## config.mk

```make
export PLATFORM = asap7
export DESIGN_NAME = bpsk_demodulator
export DESIGN_NICKNAME = d
export VERILOG_FILES = /design/src/rtl/bpsk_pkg.sv /design/src/rtl/bpsk_correlator.sv /design/src/rtl/bpsk_demodulator.sv
export SDC_FILE = /design/constraint.sdc
export NUM_CORES = 1
export LEC_CHECK = 0
export BUFFER_PORTS_ARGS = -buffer_cell BUFx3_ASAP7_75t_R
export CAP_MARGIN = 20
export CORE_UTILIZATION = 30
export CORNER = WC
export DETAILED_ROUTE_END_ITERATION = 7
export GPL_ROUTABILITY_DRIVEN = 0
export GPL_TIMING_DRIVEN = 0
export PLACE_DENSITY = 0.58
export SYNTH_ARGS = -nofsm -noshare
export SYNTH_HDL_FRONTEND = slang
export SYNTH_HIERARCHICAL = 1
export SYNTH_MINIMUM_KEEP_SIZE = 0
export SYNTH_SLANG_ARGS = --single-unit
```

## constraint.sdc

```tcl
# times in ps, capacitances in fF
create_clock -name clk -period 3200 [get_ports clk]
set_input_delay 0 -clock clk [delete_from_list [all_inputs] [get_ports clk]]
set_output_delay 0 -clock clk [all_outputs]
set_load 5 [all_outputs]
```

## src/rtl/bpsk_pkg.sv

```systemverilog
// Shared BPSK constants: default widths, the quarter-wave-symmetric sine table
// and the sample type used by both the transmit wave table and the receiver.
package bpsk_pkg;

  localparam int DATA_WIDTH      = 8;
  localparam int SINE_RESOLUTION = 8;

  typedef logic signed [DATA_WIDTH-1:0] sample_t;

  // Positive half period of the carrier; the negative half is its negation.
  localparam sample_t SINE_TABLE [0:SINE_RESOLUTION-1] = '{
    8'sd0, 8'sd48, 8'sd89, 8'sd117, 8'sd127, 8'sd117, 8'sd89, 8'sd48
  };

  function automatic int sym_len(input int resolution, input int cycles);
    return 2 * resolution * cycles;
  endfunction

endpackage

```

## src/rtl/bpsk_correlator.sv

```systemverilog
// Multiplies each accepted sample by the local sine reference and integrates
// over one symbol; o_sum is the running integral including the current sample.
module bpsk_correlator #(
  parameter  int DATA_WIDTH        = bpsk_pkg::DATA_WIDTH,
  parameter  int SINE_RESOLUTION   = bpsk_pkg::SINE_RESOLUTION,
  parameter  int CYCLES_PER_SYMBOL = 1,
  localparam int SYM_LEN           = 2 * SINE_RESOLUTION * CYCLES_PER_SYMBOL,
  localparam int ACC_WIDTH         = 2 * DATA_WIDTH + $clog2(SYM_LEN)
) (
  input  logic                         clk,
  input  logic                         rst_n,
  input  logic                         i_accept,
  input  logic                         i_restart,
  input  logic signed [DATA_WIDTH-1:0] i_sample,
  output logic signed [ACC_WIDTH-1:0]  o_sum,
  output logic                         o_last
);

  import bpsk_pkg::*;

  localparam int IDX_W = $clog2(SYM_LEN);
  localparam int PH_W  = $clog2(2 * SINE_RESOLUTION);
  localparam int TAB_W = $clog2(SINE_RESOLUTION);
  localparam int PW    = 2 * DATA_WIDTH;

  logic        [IDX_W-1:0]      r_idx;
  logic signed [ACC_WIDTH-1:0]  r_acc;

  logic        [IDX_W-1:0]      w_idx;
  logic        [PH_W-1:0]       w_phase;
  logic                         w_neg_half;
  logic        [TAB_W-1:0]      w_tab_idx;
  logic signed [DATA_WIDTH-1:0] w_tab_val;
  logic signed [DATA_WIDTH-1:0] w_ref;
  logic signed [PW-1:0]         w_prod;
  logic signed [ACC_WIDTH-1:0]  w_base;

  // A symbol strobe makes the current sample index 0 of a fresh integral.
  assign w_idx  = i_restart ? '0 : r_idx;
  assign w_base = i_restart ? '0 : r_acc;

  assign w_phase    = PH_W'(32'(w_idx) % (2 * SINE_RESOLUTION));
  assign w_neg_half = (w_phase >= PH_W'(SINE_RESOLUTION));
  assign w_tab_idx  = w_neg_half ? TAB_W'(w_phase - PH_W'(SINE_RESOLUTION))
                                 : TAB_W'(w_phase);
  assign w_tab_val  = DATA_WIDTH'(SINE_TABLE[w_tab_idx]);
  assign w_ref      = w_neg_half ? -w_tab_val : w_tab_val;

  assign w_prod = PW'(i_sample) * PW'(w_ref);
  assign o_sum  = w_base + ACC_WIDTH'(w_prod);
  assign o_last = i_accept && (w_idx == IDX_W'(SYM_LEN - 1));

  always_ff @(posedge clk or negedge rst_n) begin
    if (!rst_n) begin
      r_idx <= '0;
      r_acc <= '0;
    end else if (i_restart || i_accept) begin
      if (!i_accept || o_last) begin
        r_idx <= '0;
        r_acc <= '0;
      end else begin
        r_idx <= w_idx + 1'b1;
        r_acc <= o_sum;
      end
    end
  end

endmodule

```

## src/rtl/bpsk_demodulator.sv

```systemverilog
// Coherent BPSK receiver: waits for a symbol strobe, then slices the sign of
// each symbol's correlation into a bit presented on a valid/ready output.
module bpsk_demodulator #(
  parameter  int DATA_WIDTH        = bpsk_pkg::DATA_WIDTH,
  parameter  int SINE_RESOLUTION   = bpsk_pkg::SINE_RESOLUTION,
  parameter  int CYCLES_PER_SYMBOL = 1,
  localparam int SYM_LEN           = 2 * SINE_RESOLUTION * CYCLES_PER_SYMBOL,
  localparam int ACC_WIDTH         = 2 * DATA_WIDTH + $clog2(SYM_LEN)
) (
  input  logic                         clk,
  input  logic                         rst_n,
  input  logic                         sample_valid,
  input  logic signed [DATA_WIDTH-1:0] sample,
  input  logic                         sym_sync,
  output logic                         bit_out,
  output logic                         bit_valid,
  input  logic                         bit_ready,
  output logic                         overrun,
  output logic                         locked,
  output logic signed [ACC_WIDTH-1:0]  corr
);

  import bpsk_pkg::*;

  localparam logic [0:0] ST_IDLE  = 1'b0;
  localparam logic [0:0] ST_TRACK = 1'b1;

  logic [0:0]                  r_state;
  logic                        r_bit_out;
  logic                        r_bit_valid;
  logic                        r_overrun;
  logic signed [ACC_WIDTH-1:0] r_corr;

  logic                        w_accept;
  logic                        w_last;
  logic                        w_positive;
  logic signed [ACC_WIDTH-1:0] w_sum;

  assign w_accept   = sample_valid && ((r_state == ST_TRACK) || sym_sync);
  assign w_positive = !w_sum[ACC_WIDTH-1] && (w_sum != '0);

  bpsk_correlator #(
    .DATA_WIDTH        (DATA_WIDTH),
    .SINE_RESOLUTION   (SINE_RESOLUTION),
    .CYCLES_PER_SYMBOL (CYCLES_PER_SYMBOL)
  ) u_correlator (
    .clk       (clk),
    .rst_n     (rst_n),
    .i_accept  (w_accept),
    .i_restart (sym_sync),
    .i_sample  (sample),
    .o_sum     (w_sum),
    .o_last    (w_last)
  );

  always_ff @(posedge clk or negedge rst_n) begin
    if (!rst_n) begin
      r_state <= ST_IDLE;
    end else if (sym_sync) begin
      r_state <= ST_TRACK;
    end
  end

  // A fresh decision always wins; it only counts as an overrun if the
  // previous bit is still pending and not being taken this cycle.
  always_ff @(posedge clk or negedge rst_n) begin
    if (!rst_n) begin
      r_bit_out   <= 1'b0;
      r_bit_valid <= 1'b0;
      r_overrun   <= 1'b0;
      r_corr      <= '0;
    end else if (w_last) begin
      r_bit_out   <= w_positive;
      r_corr      <= w_sum;
      r_bit_valid <= 1'b1;
      r_overrun   <= r_bit_valid && !bit_ready;
    end else begin
      r_overrun <= 1'b0;
      if (r_bit_valid && bit_ready) begin
        r_bit_valid <= 1'b0;
      end
    end
  end

  assign bit_out   = r_bit_out;
  assign bit_valid = r_bit_valid;
  assign overrun   = r_overrun;
  assign locked    = (r_state == ST_TRACK);
  assign corr      = r_corr;

endmodule

```

After elaboration in Yosys (flattened, before gate mapping)

Memories as Yosys holds them, arrays and structs flattened.
Cells that the tools add are included.

Register bits after elaboration: 48
Bits in latches: 0
RAM bits: 0
Bits in read-only memories: 64
Bits of input ports: 13
Output and inout bits: 24
Word-level logic and storage cells: 41
Memories: 1

$add $sub $neg: 4
$mul: 1
Divide/modulo/power cells: 0
$lt $le $gt $ge: 2
Equal/unequal tests: 1
Shift operators: 0
Multiplexer cells: 11
Bitwise gates (word level): 1
Reductions and logical operators: 13

Memory list:

| memory           | words | bits a word | read ports | clocked after memory_dff | write ports | line                  | text |
|---|---|---|---|---|---|---|---|
| (name not given) | 8     | 8           | 1          | 0                        | 0           | bpsk_correlator.sv:46 | `assign w_tab_val = DATA_WIDTH'(SINE_TABLE[w_tab_idx]);` |

Operators by type and width:

| cell                                                      | number |
|---|---|
| two-way mux 20 bit                                        | 2 |
| two-way mux 8 bit                                         | 3 |
| adder 20 x 16 -> 20 bit                                   | 1 |
| nonzero test 20 bit                                       | 1 |
| multiplier 8 x 8 -> 16 bit                                | 1 |
| greater-or-equal comparator 4 bit (second input constant) | 2 |
| two-way mux 4 bit                                         | 2 |
| negator 8 bit                                             | 1 |
| logical AND 1 bit                                         | 5 |
| adder 4 x 1 -> 4 bit (second input constant)              | 1 |
| equality test 4 bit (second input constant)               | 1 |
| inverter 3 -> 4 bit                                       | 1 |
| logical NOT 1 bit                                         | 3 |
| logical OR 1 bit                                          | 3 |
| two-way mux 1 bit                                         | 3 |
| two-way mux 3 bit                                         | 1 |
| subtractor 3 x 1 -> 3 bit (second input constant)         | 1 |
| nonzero test 2 bit                                        | 1 |

Logic depth before layout (Yosys ltp)

Gate-level depths: netlist of the first run.

Depth after elaboration: 13
Mapped depth: 34
Mapped depth without buffers: 29

By module

Netlist of the first run, hierarchy kept.

By module, submodules not included:

| module           | times used | cells an instance | area each (um^2) | seq. area each (um^2) |
|---|---|---|---|---|
| bpsk_correlator  | 1          | 640               | 75.452           | 9.098 |
| bpsk_demodulator | 1          | 108               | 15.396           | 9.098 |

Least setup slack after synthesis of the first run

No wires, ideal clock.

Path type: register to register
Start: register u_correlator.r_idx[2]
End: register r_bit_out (netlist: bit_out)
Library setup time: 11.9 ps
Arrival time: 1,585.8 ps
Data required time: 3,188.1 ps
Setup slack: 1,602.3 ps
Cell stages (with the launch flop): 35
Path buffers: 5
Period minus slack after synthesis: 1,597.7 ps
Path through: DFFASRHQNx1 > BUFx2 > NAND2x1 > AND2x2 > OA21x2 > BUFx2 > NOR2x1 > AO21x1 > BUFx2 > AND2x2 > FAx1 > INVx1 > FAx1 > INVx1 > FAx1 > INVx1 > FAx1 > INVx1 > FAx1 > INVx1 > FAx1 > OR2x2 > AO21x1 > AO32x1 > BUFx2 > AO32x1 > OA211x2 > BUFx6f > AO21x1 > AND5x1 > OR4x1 > AND2x2 > OR4x1 > OR3x1 > OA21x2

Longest elaborated chain between the ends: 13
Elaborated cells between the ends (all ways): 17

RTL lines:

| item                                                                           | line                                         | text |
|---|---|---|
| start: declaration                                                             | bpsk_correlator.sv:26                        | `logic [IDX_W-1:0] r_idx;` |
| start signal: assignment                                                       | bpsk_correlator.sv:62                        | `r_idx <= w_idx + 1'b1;` |
| two-way mux 4 bit *                                                            | bpsk_correlator.sv:39                        | `assign w_idx = i_restart ? '0 : r_idx;` |
| greater-or-equal comparator 4 bit or subtractor 3 x 1 -> 3 bit (tied branches) | bpsk_correlator.sv:43, bpsk_correlator.sv:44 |  |
| two-way mux 3 bit                                                              | bpsk_correlator.sv:44                        | `assign w_tab_idx = w_neg_half ? TAB_W'(w_phase - PH_W'(SINE_RESOLUTION))` |
| inverter 3 -> 4 bit (not written as such)                                      | bpsk_correlator.sv:46                        |  |
| memory (8 x 8 bit)                                                             | --                                           |  |
| two-way mux 8 bit (not written as such) (2 in a row)                           | bpsk_correlator.sv:46                        |  |
| negator 8 bit                                                                  | bpsk_correlator.sv:47                        | `assign w_ref = w_neg_half ? -w_tab_val : w_tab_val;` |
| two-way mux 8 bit *                                                            | bpsk_correlator.sv:47                        |  |
| multiplier 8 x 8 -> 16 bit *                                                   | bpsk_correlator.sv:49                        | `assign w_prod = PW'(i_sample) * PW'(w_ref);` |
| adder 20 x 16 -> 20 bit *                                                      | bpsk_correlator.sv:50                        | `assign o_sum = w_base + ACC_WIDTH'(w_prod);` |
| via w_sum[18]                                                                  | bpsk_demodulator.sv:37                       | `logic signed [ACC_WIDTH-1:0] w_sum;` |
| nonzero test 20 bit *                                                          | bpsk_demodulator.sv:40                       | `assign w_positive = !w_sum[ACC_WIDTH-1] && (w_sum != '0);` |
| logical AND 1 bit *                                                            | bpsk_demodulator.sv:40                       |  |
| end signal: assignment                                                         | bpsk_demodulator.sv:73                       | `r_bit_out <= w_positive;` |
| end: declaration                                                               | bpsk_demodulator.sv:29                       | `logic r_bit_out;` |

Mark *: on every way through the listed nets, which the timed path passes. The rest lies on a longest branch. The select of a mux whose other input is x is not followed.
A chain may end at the register's enable or synchronous reset.

Final worst setup path of the first run

Same ends and word-level chain as after synthesis.

==> flow_summary.html, run 1 <==
<table>
<tr><th>Metric</th><th>Value</th></tr>
<tr><th colspan="2">Outcome</th></tr>
<tr><td>Status</td><td>finished, final reports clean</td></tr>
<tr><th colspan="2">Pwr</th></tr>
<tr><td>Maximum VDD drop</td><td>0.000260 V</td></tr>
<tr><td>Pwr dens</td><td>901 nW/µm²</td></tr>
<tr><td>Standby leakage power</td><td>1230 nW</td></tr>
<tr><th colspan="2">Timing</th></tr>
<tr><td>RSZ-0062 raised after global routing</td><td>false</td></tr>
<tr><td>Headroom to the max-slew limit</td><td>0.246</td></tr>
<tr><td>Number of endpoints failing setup at the final stage</td><td>0</td></tr>
<tr><td>Timing-limited maximum frequency</td><td>575 MHz</td></tr>
<tr><td>Final Skew</td><td>5.64 ps</td></tr>
<tr><td>Worst path setup slack after routing</td><td>1462 ps</td></tr>
<tr><td>Minimum period implied by the final worst setup slack</td><td>1738 ps</td></tr>
<tr><td>Slew @ Worst Pin</td><td>241 ps</td></tr>
<tr><td>Final slew viol count</td><td>0</td></tr>
<tr><td>Number of hold violations in the final report</td><td>0</td></tr>
<tr><td>Share of the cycle needed by the critical path after routing</td><td>0.543</td></tr>
<tr><td>Total Neg Setup Slack</td><td>0 ps</td></tr>
<tr><th colspan="2">Placement</th></tr>
<tr><td>HPWL after detailed placement</td><td>1510 µm</td></tr>
<tr><td>Cell Area, Placed</td><td>99.6 µm²</td></tr>
<tr><td>Worst setup slack before clock tree synthesis</td><td>1456 ps</td></tr>
<tr><td>PortBufs</td><td>34</td></tr>
<tr><th colspan="2">Clock network</th></tr>
<tr><td>Count of H-tree levels built during CTS</td><td>2</td></tr>
<tr><td>Later-pin clock latency in the skew report</td><td>87 ps</td></tr>
<tr><td>Bufs on Longest Clock Path</td><td>2</td></tr>
<tr><td>CTS tree</td><td>done</td></tr>
<tr><td>Post-CTS clock slew at the launch and capture registers of the worst setup and hold paths</td><td>45 ps</td></tr>
<tr><td>Number of buffers inserted to repair setup after CTS</td><td>0</td></tr>
<tr><td>Total clock buffers created by CTS</td><td>5</td></tr>
<tr><td>Clock root cell</td><td>BUFx4_ASAP7_75t_R</td></tr>
<tr><td>Sinks on the clock net</td><td>48</td></tr>
<tr><th colspan="2">GRT</th></tr>
<tr><td>Number of global-route vias before repair</td><td>5904</td></tr>
<tr><td>GRT Total Usage</td><td>0.0602</td></tr>
<tr><td>Global-route wire length before repair</td><td>2980 µm</td></tr>
<tr><td>Maximum number of pins on one net before global-route repair</td><td>49</td></tr>
<tr><td>Gr ovfl total</td><td>0</td></tr>
<tr><th colspan="2">Route</th></tr>
<tr><td>Total Routed Length</td><td>1830 µm</td></tr>
<tr><td>Number of nets still failing antenna checks after routing</td><td>0</td></tr>
<tr><td>Post-route DRC violation count</td><td>0</td></tr>
<tr><td>Post-DR wirelength/cell</td><td>1.88 µm</td></tr>
<tr><td>Ratio of routed vias to standard cells</td><td>6.42</td></tr>
<tr><td>Number of iterations in the first detailed-routing pass</td><td>4</td></tr>
<tr><td>Number of violations reported at the end of detailed-routing iteration 0</td><td>165</td></tr>
<tr><td>Vias after detailed routing</td><td>6262</td></tr>
<tr><th colspan="2">Yosys</th></tr>
<tr><td>Xor/xnor share of the synthesized area</td><td>0.140</td></tr>
<tr><td>Yosys top cell by area</td><td>DFFASRHQNx1_ASAP7_75t_R</td></tr>
<tr><td>Synth Cell Area</td><td>90.8 µm²</td></tr>
<tr><td>Average size of a mapped cell</td><td>0.121 µm²</td></tr>
<tr><td>Fraction of the mapped netlist area in compound gates</td><td>0.161</td></tr>
<tr><td>Proportion of synthesized chip area in sequential cells</td><td>0.200</td></tr>
<tr><td>Number of cells produced by synthesis</td><td>748</td></tr>
<tr><td>Share of the synthesized area in the top cell type</td><td>0.200</td></tr>
<tr><td>Synth warnings</td><td>33</td></tr>
<tr><td>Combinational family with the most area after synthesis</td><td>simple AND/OR/NAND/NOR gates</td></tr>
<tr><td>Basic-gate share of the synthesized area counting and, or, nand and nor cells</td><td>0.235</td></tr>
<tr><td>Cells taking the most area after synthesis</td><td>DFFASRHQNx1_ASAP7_75t_R 20%, FAx1_ASAP7_75t_R 15%, XNOR2x2_ASAP7_75t_R 11%</td></tr>
<tr><td>Synthesis-stage register bit count</td><td>48</td></tr>
<tr><td>Post-synthesis cell type count</td><td>38</td></tr>
<tr><td>Post-synthesis adder-cell area fraction</td><td>0.158</td></tr>
<tr><th colspan="2">Die</th></tr>
<tr><td>Vertical die dimension</td><td>19.4 µm</td></tr>
<tr><td>Starting density of the core</td><td>0.303</td></tr>
<tr><td>I/O pin cnt</td><td>37</td></tr>
<tr><td>Core area</td><td>300 µm²</td></tr>
<tr><td>Num rows</td><td>64</td></tr>
<tr><td>Area of the die</td><td>376 µm²</td></tr>
<tr><td>Floorplan die width</td><td>19.4 µm</td></tr>
<tr><th colspan="2">Critical path</th></tr>
<tr><td>Critical path required time</td><td>3285 ps</td></tr>
<tr><td>Cell type of the slowest stage on the worst timing path</td><td>FAx1_ASAP7_75t_R</td></tr>
<tr><td>Critical Path Max Stage Delay</td><td>125 ps</td></tr>
<tr><td>Element type at the critical path end</td><td>register</td></tr>
<tr><td>Crit path DAT</td><td>1823 ps</td></tr>
<tr><td>Startpoint types</td><td>register</td></tr>
<tr><td>Maximum fanout along the worst path</td><td>10</td></tr>
<tr><td>Cell occurring most often along the worst timing path</td><td>FAx1_ASAP7_75t_R</td></tr>
<tr><td>Worst Path Class, Setup</td><td>register to register</td></tr>
<tr><td>Path depth of the worst reg2reg path</td><td>34</td></tr>
<tr><th colspan="2">Layout</th></tr>
<tr><td>Nets</td><td>924</td></tr>
<tr><td>Count of fill cells added during filler insertion</td><td>1515</td></tr>
<tr><td>Ratio of cells with drive above 1 in the final layout</td><td>0.421</td></tr>
<tr><td>Synthesis-to-layout area growth</td><td>11.6%</td></tr>
<tr><td>Diodes inserted</td><td>0</td></tr>
<tr><td>Design Area, Final</td><td>101 µm²</td></tr>
<tr><td>Leading cell type in the layout, fill and taps excluded</td><td>INVx1_ASAP7_75t_R</td></tr>
<tr><td>Most frequent cells in the layout</td><td>129 x INVx1_ASAP7_75t_R, 90 x AND2x2_ASAP7_75t_R, 65 x FAx1_ASAP7_75t_R, 61 x XNOR2x2_ASAP7_75t_R, 58 x BUFx2_ASAP7_75t_R</td></tr>
<tr><th colspan="2">Hold path</th></tr>
<tr><td>Class of the most critical hold timing path</td><td>input port to register</td></tr>
<tr><td>Cells on Worst Hold Path</td><td>4</td></tr>
<tr><th colspan="2">Flow run</th></tr>
<tr><td># Max-Cap Violations</td><td>0</td></tr>
</table>
-- cell type report --
class,count,area (µm²),area share
Buffer,51,3.88,0.0383
Clock buffer,6,0.714,0.00705
Clock inverter,2,0.160,0.00158
Inverter,129,5.64,0.0557
Multi-Input combinational cell,518,63.0,0.622
Sequential cell,48,18.2,0.180
Tap cell,128,3.73,0.0368
Tie cell,48,2.10,0.0207
Timing Repair Buffer,45,3.88,0.0383
-- critical path: cells and delay by family, from the launching register on --
kind	cells	cell delay [ps]
compound gates	8	349
simple gates	10	425
fa+ha+maj	6	454
buf+inv	10	399
flops	1	100
-- what timing repair did --
item                                   CTS  global route
hold buffers                             9             0
endpoints found under the hold margin   52             0
setup endpoints to repair                0             0
-- metal layers --
| metal | global-route usage | up-vias | wire length (µm) |
|---|---|---|---|
| M2 | 0.155 | 3635 | 801 |
| M4 | 0.00748 | 32 | 101 |
| M6 | 0 | 0 | 0 |
| M5 | 0.00706 | 0 | 23 |
| M1 | - | 2350 | - |
| M7 | 0 | - | 0 |
| M3 | 0.122 | 245 | 903 |
-- per-stage QoR --
stage / hold slack (ps) / utilization / std cells / power, mW
3_5_place_dp: 40.7 / 0.332 / 956 / 0.0828
5_1_grt: 2.24 / 0.338 / 975 / 0.0953
6_report: 2.41 / 0.338 / 975 / 0.0913
4_1_cts: 1.49 / 0.338 / 973 / 0.0913
3_3_place_gp: 40.2 / 0.332 / 956 / 0.0827
2_1_floorplan: -28.2 / - / 794 / 0.0738
-- cell families (layout without fill, tap and decap cells) --
family                     count (synthesis)  in the layout
buffers and inverters                    180            233
DFF                                       48             48
and+or+nand+nor                          240            240
xor gates and xnor gates                  79             79
AOI/OAI and AO/OA                        126            126
other                                      2             48
adders and majority gates                 73             73
-- synthesized netlist by cell type (all sizes together) --
cell         n
XOR2        15
NAND3        1
OA21        18
MAJ          8
DFFASRHQN   48
OA31         2
OR2         44
AND3        16
AO31         6
FA          65
AOI211       1
XNOR2       64
AOI22        1
AO32        22
OA211        3
OAI22        4
OR4          8
BUF         51
TIEHI        2
AO221        1
AND2        90
AND5         2
AND4         2
OR3         18
AOI21        8
OA221        1
NAND2       14
AO21        44
INV        129
AO211        1
NOR2        42
AO22         1
OR5          3
OAI21        9
OA22         4
-- path summary, 6_finish.rpt --
kind	start	to	slack, ps
max	u_correlator/r_idx[2]$_DFFE_PN0P_	bit_out$_DFFE_PN0P_	1462
min	sym_sync	locked$_DFFE_PN0P_	2
max reg2reg	u_correlator/r_idx[2]$_DFFE_PN0P_	bit_out$_DFFE_PN0P_	1462
min reg2reg	corr[19]$_DFFE_PN0P_	corr[19]$_DFFE_PN0P_	83
max in group asynchronous	rst_n	u_correlator/r_idx[1]$_DFFE_PN0P_	3149
min in group asynchronous	rst_n	overrun$_DFF_PN0_	3
-- report_power, final --
part / internal, mW / switching [mW]
clock: 0.00349 / 0.00501
combinational: 0.0317 / 0.0330
sequential: 0.0143 / 0.00247
-- sequential cells by signal, summed over array words and instances, names as in the netlist --
register,flops
bit_out,1
u_correlator/r_acc,20
u_correlator/r_idx,4
overrun,1
locked,1
bit_valid,1
corr,20
No activity file was read; power rests on OpenSTA's default activity.
==> run 2: changes to the inputs <==
--- a/config.mk
+++ b/config.mk
@@ -12,7 +12,7 @@
 export DETAILED_ROUTE_END_ITERATION = 7
 export GPL_ROUTABILITY_DRIVEN = 0
 export GPL_TIMING_DRIVEN = 0
-export PLACE_DENSITY = 0.58
+export PLACE_DENSITY = 0.6
 export SYNTH_ARGS = -nofsm -noshare
 export SYNTH_HDL_FRONTEND = slang
 export SYNTH_HIERARCHICAL = 1
==> constraint.sdc (replaced) <==
# times in ps, capacitances in fF
create_clock -name clk -period 1480 [get_ports clk]
set_input_delay 0 -clock clk [delete_from_list [all_inputs] [get_ports clk]]
set_output_delay 0 -clock clk [all_outputs]
set_load 5 [all_outputs]
==> flow_summary.html, run 2 (synthesized netlist as in run 1, its figures left out) <==
<table>
<tr><th>Metric</th><th>Value</th></tr>
<tr><th colspan="2">Outcome</th></tr>
<tr><td>Status</td><td>complete, but fails checks</td></tr>
<tr><td>Violated checks</td><td>negative setup slack</td></tr>
<tr><th colspan="2">Timing</th></tr>
<tr><td>Slew @ Worst Pin</td><td>203 ps (-38.9 ps)</td></tr>
<tr><td>Headroom to the max-slew limit</td><td>0.367 (+0.121)</td></tr>
<tr><td>RSZ-0062 raised after global routing</td><td>true</td></tr>
<tr><td>Worst path setup slack after routing</td><td>-79.1 ps (-1541 ps)</td></tr>
<tr><td>Number of hold violations in the final report</td><td>0 (unchanged)</td></tr>
<tr><td>Total Neg Setup Slack</td><td>-155 ps (-155 ps)</td></tr>
<tr><td>Share of the cycle needed by the critical path after routing</td><td>1.05 (+0.510)</td></tr>
<tr><td>Final hold slack</td><td>4.38 ps (+1.97 ps)</td></tr>
<tr><td>Final slew viol count</td><td>0 (unchanged)</td></tr>
<tr><td>Number of endpoints failing setup at the final stage</td><td>4 (+4)</td></tr>
<tr><td>Timing-limited maximum frequency</td><td>641 MHz (+11%)</td></tr>
<tr><td>Minimum period implied by the final worst setup slack</td><td>1559 ps (-179 ps)</td></tr>
<tr><td>Final Skew</td><td>6.12 ps (+0.475 ps)</td></tr>
<tr><th colspan="2">Pwr</th></tr>
<tr><td>Internal power</td><td>0.108 mW (+120%)</td></tr>
<tr><td>Maximum VDD drop</td><td>0.000715 V (+180%)</td></tr>
<tr><td>Net Switching</td><td>0.0870 mW (+110%)</td></tr>
<tr><td>Pwr dens</td><td>1880 nW/µm² (+110%)</td></tr>
<tr><td>Combinational Power Share</td><td>0.738 (+0.017)</td></tr>
<tr><td>Standby leakage power</td><td>1310 nW (+6.6%)</td></tr>
<tr><td>Switching share of power</td><td>0.443 (-0.000859)</td></tr>
<tr><td>Proportion of power drawn by the clock network</td><td>0.080 (-0.013)</td></tr>
<tr><td>Overall power consumption</td><td>0.196 mW (+120%)</td></tr>
<tr><td>Sequential power share</td><td>0.182 (-0.003)</td></tr>
<tr><th colspan="2">Layout</th></tr>
<tr><td>Most frequent cells in the layout</td><td>127 x INVx1_ASAP7_75t_R, 86 x AND2x2_ASAP7_75t_R, 76 x BUFx2_ASAP7_75t_R, 65 x FAx1_ASAP7_75t_R, 61 x XNOR2x2_ASAP7_75t_R</td></tr>
<tr><td>Leading cell type in the layout, fill and taps excluded</td><td>INVx1_ASAP7_75t_R</td></tr>
<tr><td>Diodes inserted</td><td>0 (unchanged)</td></tr>
<tr><td>Design Area, Final</td><td>104 µm² (+3.0%)</td></tr>
<tr><td>Non-filler instance count after layout</td><td>1007 (+3.3%)</td></tr>
<tr><td>Register area</td><td>18.2 µm² (unchanged)</td></tr>
<tr><td>Ratio of cells with drive above 1 in the final layout</td><td>0.449 (+0.0279)</td></tr>
<tr><td>Util after Layout</td><td>0.348 (+0.0101)</td></tr>
<tr><td>Count of fill cells added during filler insertion</td><td>1484 (-2.0%)</td></tr>
<tr><td>Nets</td><td>957 (+3.6%)</td></tr>
<tr><td>Multi-input combinational cell area</td><td>63.4 µm² (+0.53%)</td></tr>
<tr><td>Synthesis-to-layout area growth</td><td>14.9%</td></tr>
<tr><th colspan="2">Die</th></tr>
<tr><td>I/O pin cnt</td><td>37 (unchanged)</td></tr>
<tr><td>Core area</td><td>300 µm² (unchanged)</td></tr>
<tr><td>Vertical die dimension</td><td>19.4 µm (unchanged)</td></tr>
<tr><td>Num rows</td><td>64 (unchanged)</td></tr>
<tr><td>Area of the die</td><td>376 µm² (unchanged)</td></tr>
<tr><td>Floorplan die width</td><td>19.4 µm (unchanged)</td></tr>
<tr><td>Starting density of the core</td><td>0.303 (unchanged)</td></tr>
<tr><th colspan="2">Critical path</th></tr>
<tr><td>Element type at the critical path end</td><td>register</td></tr>
<tr><td>Maximum fanout along the worst path</td><td>7 (-3)</td></tr>
<tr><td>Critical path required time</td><td>1564 ps (-1720 ps)</td></tr>
<tr><td>Startpoint types</td><td>register</td></tr>
<tr><td>Critical Path Max Stage Delay</td><td>108 ps (-17 ps)</td></tr>
<tr><td>Worst Path Class, Setup</td><td>register to register</td></tr>
<tr><td>Crit path DAT</td><td>1643 ps (-179 ps)</td></tr>
<tr><td>Cell occurring most often along the worst timing path</td><td>FAx1_ASAP7_75t_R</td></tr>
<tr><td>Cell type of the slowest stage on the worst timing path</td><td>DFFASRHQNx1_ASAP7_75t_R</td></tr>
<tr><th colspan="2">Clock network</th></tr>
<tr><td>Clock root cell</td><td>BUFx4_ASAP7_75t_R</td></tr>
<tr><td>Later-pin clock latency in the skew report</td><td>88 ps (about the same)</td></tr>
<tr><td>Total clock buffers created by CTS</td><td>5 (unchanged)</td></tr>
<tr><td>Sinks on the clock net</td><td>48 (unchanged)</td></tr>
<tr><td>Post-CTS clock slew at the launch and capture registers of the worst setup and hold paths</td><td>43 ps (-2 ps)</td></tr>
<tr><td>Count of H-tree levels built during CTS</td><td>2 (unchanged)</td></tr>
<tr><td>Bufs on Longest Clock Path</td><td>2 (unchanged)</td></tr>
<tr><td>CTS tree</td><td>done</td></tr>
<tr><th colspan="2">Route</th></tr>
<tr><td>Number of iterations in the first detailed-routing pass</td><td>4 (unchanged)</td></tr>
<tr><td>Number of violations reported at the end of detailed-routing iteration 0</td><td>138 (-16%)</td></tr>
<tr><td>Total Routed Length</td><td>1910 µm (+4.5%)</td></tr>
<tr><td>Wire length on M2</td><td>805 µm (+0.50%)</td></tr>
<tr><td>M3 Wirelength</td><td>948 µm (+5.0%)</td></tr>
<tr><td>M4 wire length</td><td>125 µm (+24%)</td></tr>
<tr><td>Number of nets still failing antenna checks after routing</td><td>0 (unchanged)</td></tr>
<tr><td>Ratio of routed vias to standard cells</td><td>6.42 (about the same)</td></tr>
<tr><td>Post-route DRC violation count</td><td>0 (unchanged)</td></tr>
<tr><td>Vias after detailed routing</td><td>6467 (+3.3%)</td></tr>
<tr><td>Post-DR wirelength/cell</td><td>1.90 µm (+1.2%)</td></tr>
<tr><th colspan="2">Placement</th></tr>
<tr><td>Worst setup slack before clock tree synthesis</td><td>-176 ps (-1632 ps)</td></tr>
<tr><td>HPWL after detailed placement</td><td>1500 µm (-0.51%)</td></tr>
<tr><td>Cell Area, Placed</td><td>99.8 µm² (+0.22%)</td></tr>
<tr><td>PortBufs</td><td>34 (unchanged)</td></tr>
<tr><td>Cell Count Post-Placement</td><td>956 (unchanged)</td></tr>
<tr><th colspan="2">Hold path</th></tr>
<tr><td>Class of the most critical hold timing path</td><td>input port to register</td></tr>
<tr><th colspan="2">GRT</th></tr>
<tr><td>Maximum number of pins on one net before global-route repair</td><td>49 (unchanged)</td></tr>
<tr><td>Number of global-route vias before repair</td><td>6090 (+3.2%)</td></tr>
<tr><td>GRT Total Usage</td><td>0.0629 (+0.00268)</td></tr>
<tr><td>Global-route wire length before repair</td><td>3090 µm (+3.6%)</td></tr>
<tr><td>Gr ovfl total</td><td>0 (unchanged)</td></tr>
<tr><th colspan="2">Flow run</th></tr>
<tr><td># Max-Cap Violations</td><td>0 (unchanged)</td></tr>
</table>
[run 2: cell types whose count changed in the layout (fill, tap and decap cells not counted), moves of 2 or more]
cell and delta:
AND2x2_ASAP7_75t_R -4, AO32x2_ASAP7_75t_R +2, BUFx4f_ASAP7_75t_R +3, AND2x4_ASAP7_75t_R +4, BUFx3_ASAP7_75t_R +9, AO32x1_ASAP7_75t_R -2
INVx1_ASAP7_75t_R -2, BUFx6f_ASAP7_75t_R +3, INVx2_ASAP7_75t_R +2, BUFx2_ASAP7_75t_R +18
[run 2: worst paths after layout]
check | from | end | slack [ps] | cells past startpoint
min reg2reg | corr[19]$_DFFE_PN0P_ | corr[19]$_DFFE_PN0P_ | 83 | 1
max reg2reg | u_correlator/r_idx[2]$_DFFE_PN0P_ | bit_out$_DFFE_PN0P_ | -79 | 33
min in group asynchronous | rst_n | corr[14]$_DFFE_PN0P_ | 6 | 5
max in group asynchronous | rst_n | u_correlator/r_acc[17]$_DFFE_PN0P_ | 1434 | 5
min | sym_sync | locked$_DFFE_PN0P_ | 4 | 4
max | u_correlator/r_idx[2]$_DFFE_PN0P_ | bit_out$_DFFE_PN0P_ | -79 | 33
[run 2: critical path: cells and delay by family (launching register included)]
family                   cells  cell delay (ps)
buffers and inverters        8              281
adder cells (fa/ha/maj)      5              305
AND/OR/NAND/NOR             12              541
AO/OA/AOI/OAI                8              313
flip-flops                   1              108
[run 2: area by class of cell]
type                    instances  share of cell area
plain buffers                  45              0.0345
clock buffers                   5             0.00489
clock inverters                 2             0.00140
inverters                     129              0.0543
multi-input cells             518               0.607
flip-flops and latches         48               0.174
well taps                     128              0.0358
tie cells                      48              0.0201
repair buffers                 84              0.0675
[run 2: power by group through the flow]
stage	Sequential, mW	Combinational [mW]	Clock (mW)
CTS	0.0359	0.143	0.0159
finish	0.0358	0.145	0.0156
global placement	0.0366	0.139	0
global route	0.0362	0.152	0.0169
floorplan	0.0357	0.123	0
detailed placement	0.0366	0.140	0
[run 2: routing by layer]
layer / track usage / part of all wire / vias up
M3: 0.127 / 0.50 / 301
M1: - / - / 2416
M6: 0 / 0 / 0
M2: 0.158 / 0.42 / 3713
M4: 0.00932 / 0.065 / 37
M5: 0.0103 / 0.016 / 0
M7: 0 / 0 / -
[run 2: repair_timing]
action | CTS | global route
endpoints found under the setup margin | 7 | 8
setup buffers | 25 | 16
hold buffers | 8 | 1
pin swaps | 32 | 31
hold endpoints to repair | 51 | 1
==> run 3: changes to the inputs <==
==> constraint.sdc (replaced) <==
# times in ps, capacitances in fF
create_clock -name clk -period 1300 [get_ports clk]
set_input_delay 0 -clock clk [delete_from_list [all_inputs] [get_ports clk]]
set_output_delay 0 -clock clk [all_outputs]
set_load 5 [all_outputs]
==> flow_summary.html, run 3 (synthesized netlist as in run 1, its figures left out) <==
<table>
<tr><th>Metric</th><th>Value</th></tr>
<tr><th colspan="2">GRT</th></tr>
<tr><td>Maximum number of pins on one net before global-route repair</td><td>49 (unchanged)</td></tr>
<tr><td>Number of global-route vias before repair</td><td>6351 (+4.3%)</td></tr>
<tr><td>Gr ovfl total</td><td>0 (unchanged)</td></tr>
<tr><td>Global-route wire length before repair</td><td>3150 µm (+2.0%)</td></tr>
<tr><td>GRT Total Usage</td><td>0.0641 (+0.00117)</td></tr>
<tr><th colspan="2">Route</th></tr>
<tr><td>Number of iterations in the first detailed-routing pass</td><td>4 (unchanged)</td></tr>
<tr><td>Post-route DRC violation count</td><td>0 (unchanged)</td></tr>
<tr><td>Number of nets still failing antenna checks after routing</td><td>0 (unchanged)</td></tr>
<tr><td>Ratio of routed vias to standard cells</td><td>6.46 (+0.63%)</td></tr>
<tr><td>Post-DR wirelength/cell</td><td>1.87 µm (-1.5%)</td></tr>
<tr><td>Total Routed Length</td><td>1940 µm (+1.4%)</td></tr>
<tr><td>Vias after detailed routing</td><td>6695 (+3.5%)</td></tr>
<tr><td>Number of violations reported at the end of detailed-routing iteration 0</td><td>145 (+5.1%)</td></tr>
<tr><th colspan="2">Clock network</th></tr>
<tr><td>CTS tree</td><td>done</td></tr>
<tr><td>Total clock buffers created by CTS</td><td>5 (unchanged)</td></tr>
<tr><td>Clock root cell</td><td>BUFx4_ASAP7_75t_R</td></tr>
<tr><td>Bufs on Longest Clock Path</td><td>2 (unchanged)</td></tr>
<tr><td>Post-CTS clock slew at the launch and capture registers of the worst setup and hold paths</td><td>44 ps (about the same)</td></tr>
<tr><td>Later-pin clock latency in the skew report</td><td>87 ps (about the same)</td></tr>
<tr><td>Sinks on the clock net</td><td>48 (unchanged)</td></tr>
<tr><td>Count of H-tree levels built during CTS</td><td>2 (unchanged)</td></tr>
<tr><th colspan="2">Layout</th></tr>
<tr><td>Count of fill cells added during filler insertion</td><td>1531 (+3.2%)</td></tr>
<tr><td>Util after Layout</td><td>0.358 (+0.00978)</td></tr>
<tr><td>Leading cell type in the layout, fill and taps excluded</td><td>INVx1_ASAP7_75t_R</td></tr>
<tr><td>Synthesis-to-layout area growth</td><td>18.1%</td></tr>
<tr><td>Design Area, Final</td><td>107 µm² (+2.8%)</td></tr>
<tr><td>Diodes inserted</td><td>0 (unchanged)</td></tr>
<tr><td>Most frequent cells in the layout</td><td>126 x INVx1_ASAP7_75t_R, 87 x BUFx2_ASAP7_75t_R, 86 x AND2x2_ASAP7_75t_R, 65 x FAx1_ASAP7_75t_R, 61 x XNOR2x2_ASAP7_75t_R</td></tr>
<tr><td>Ratio of cells with drive above 1 in the final layout</td><td>0.475 (+0.0253)</td></tr>
<tr><td>Nets</td><td>986 (+3.0%)</td></tr>
<tr><th colspan="2">Critical path</th></tr>
<tr><td>Cell type of the slowest stage on the worst timing path</td><td>DFFASRHQNx1_ASAP7_75t_R</td></tr>
<tr><td>Maximum fanout along the worst path</td><td>7 (unchanged)</td></tr>
<tr><td>Element type at the critical path end</td><td>register</td></tr>
<tr><td>Crit path DAT</td><td>1621 ps (-23 ps)</td></tr>
<tr><td>Startpoint types</td><td>register</td></tr>
<tr><td>Worst Path Class, Setup</td><td>register to register</td></tr>
<tr><td>Critical Path Max Stage Delay</td><td>106 ps (-2 ps)</td></tr>
<tr><td>Cell occurring most often along the worst timing path</td><td>FAx1_ASAP7_75t_R</td></tr>
<tr><td>Critical path required time</td><td>1385 ps (-180 ps)</td></tr>
<tr><th colspan="2">Die</th></tr>
<tr><td>Core area</td><td>300 µm² (unchanged)</td></tr>
<tr><td>Num rows</td><td>64 (unchanged)</td></tr>
<tr><td>Floorplan die width</td><td>19.4 µm (unchanged)</td></tr>
<tr><td>Starting density of the core</td><td>0.303 (unchanged)</td></tr>
<tr><td>I/O pin cnt</td><td>37 (unchanged)</td></tr>
<tr><td>Vertical die dimension</td><td>19.4 µm (unchanged)</td></tr>
<tr><td>Area of the die</td><td>376 µm² (unchanged)</td></tr>
<tr><th colspan="2">Placement</th></tr>
<tr><td>Worst setup slack before clock tree synthesis</td><td>-353 ps (-178 ps)</td></tr>
<tr><td>Cell Area, Placed</td><td>99.8 µm² (about the same)</td></tr>
<tr><td>PortBufs</td><td>34 (unchanged)</td></tr>
<tr><td>HPWL after detailed placement</td><td>1510 µm (+0.74%)</td></tr>
<tr><th colspan="2">Hold path</th></tr>
<tr><td>Class of the most critical hold timing path</td><td>input port to asynchronous set/reset pin</td></tr>
<tr><th colspan="2">Timing</th></tr>
<tr><td>Minimum period implied by the final worst setup slack</td><td>1536 ps (-22.8 ps)</td></tr>
<tr><td>Worst path setup slack after routing</td><td>-236 ps (-157 ps)</td></tr>
<tr><td>Headroom to the max-slew limit</td><td>0.516 (+0.149)</td></tr>
<tr><td>Final Skew</td><td>6.22 ps (+0.0983 ps)</td></tr>
<tr><td>Number of hold violations in the final report</td><td>0 (unchanged)</td></tr>
<tr><td>Timing-limited maximum frequency</td><td>651 MHz (+1.5%)</td></tr>
<tr><td>Final hold slack</td><td>5.57 ps (+1.19 ps)</td></tr>
<tr><td>Slew @ Worst Pin</td><td>155 ps (-47.7 ps)</td></tr>
<tr><td>Number of endpoints failing setup at the final stage</td><td>13 (+9)</td></tr>
<tr><td>Share of the cycle needed by the critical path after routing</td><td>1.18 (+0.128)</td></tr>
<tr><td>RSZ-0062 raised after global routing</td><td>true</td></tr>
<tr><td>Final slew viol count</td><td>0 (unchanged)</td></tr>
<tr><th colspan="2">Pwr</th></tr>
<tr><td>Pwr dens</td><td>2210 nW/µm² (+17%)</td></tr>
<tr><td>Standby leakage power</td><td>1370 nW (+4.4%)</td></tr>
<tr><td>Maximum VDD drop</td><td>0.000708 V (-0.94%)</td></tr>
<tr><th colspan="2">Outcome</th></tr>
<tr><td>Violated checks</td><td>negative setup slack</td></tr>
<tr><td>Status</td><td>complete, but fails checks</td></tr>
<tr><th colspan="2">Flow run</th></tr>
<tr><td># Max-Cap Violations</td><td>0 (unchanged)</td></tr>
</table>
run 3: changes by cell type in the layout (fill, tap and decap cells not counted), sizes merged:
cell / delta
BUF: +29
run 3: cell type report:
| cell class | instances | area [µm²] | area share |
|---|---|---|---|
| plain buffers | 44 | 3.62 | 0.0337 |
| clock buffers | 5 | 0.510 | 0.00476 |
| clock inverters | 2 | 0.146 | 0.00136 |
| inverters | 129 | 5.69 | 0.0530 |
| multi-input cells | 518 | 63.7 | 0.594 |
| flip-flops and latches | 48 | 18.2 | 0.170 |
| well taps | 128 | 3.73 | 0.0348 |
| tie cells | 48 | 2.10 | 0.0196 |
| repair buffers | 114 | 9.61 | 0.0895 |
run 3: worst max-delay path: cells and delay by family, from the launching register on:
kind | cells | cell delay, ps
AOI/OAI and AO/OA | 9 | 345
xor gates and xnor gates | 1 | 71
adders and majority gates | 5 | 325
buffers and inverters | 7 | 229
DFF | 1 | 106
and+or+nand+nor | 10 | 449
run 3: through the flow:
step	TNS (ps)	std cells	power, mW
2_1_floorplan	-957	794	0.180
3_3_place_gp	-2657	956	0.200
3_5_place_dp	-2745	956	0.201
4_1_cts	-1328	1018	0.232
5_1_grt	-2085	1036	0.248
6_report	-1315	1036	0.237
run 3: layer usage:
metal  wire length (µm)  share of wire  up-vias  global-route usage
M1                    -              -     2475                   -
M7                    0              0        -                   0
M5                   29          0.015        0             0.00952
M2                  823           0.42     3901               0.160
M6                    0              0        0                   0
M4                  119          0.061       33              0.0100
M3                  965           0.50      286               0.130
run 3: worst paths after layout:
path,start,endpoint,slack [ps],depth (start not counted)
min in group clk,sample_valid,u_correlator/r_acc[18]$_DFFE_PN0P_,12,5
max reg2reg,u_correlator/r_idx[2]$_DFFE_PN0P_,bit_out$_DFFE_PN0P_,-236,32
min reg2reg,corr[19]$_DFFE_PN0P_,corr[19]$_DFFE_PN0P_,81,1
max in group asynchronous,rst_n,u_correlator/r_acc[1]$_DFFE_PN0P_,1254,5
min,rst_n,corr[14]$_DFFE_PN0P_,6,5
max,u_correlator/r_idx[2]$_DFFE_PN0P_,bit_out$_DFFE_PN0P_,-236,32
run 3: report_power, final:
part	internal [mW]	switching (mW)
sequential	0.0353	0.00541
combinational	0.0918	0.0850
clock	0.00601	0.0119
total	0.133	0.102
run 3: what timing repair did:
item | 4_1_cts | 5_1_grt
setup buffers | 52 | 18
hold buffers | 8 | 2
endpoints found under the hold margin | 51 | 2
endpoints found under the setup margin | 18 | 15
pin swaps | 53 | 38
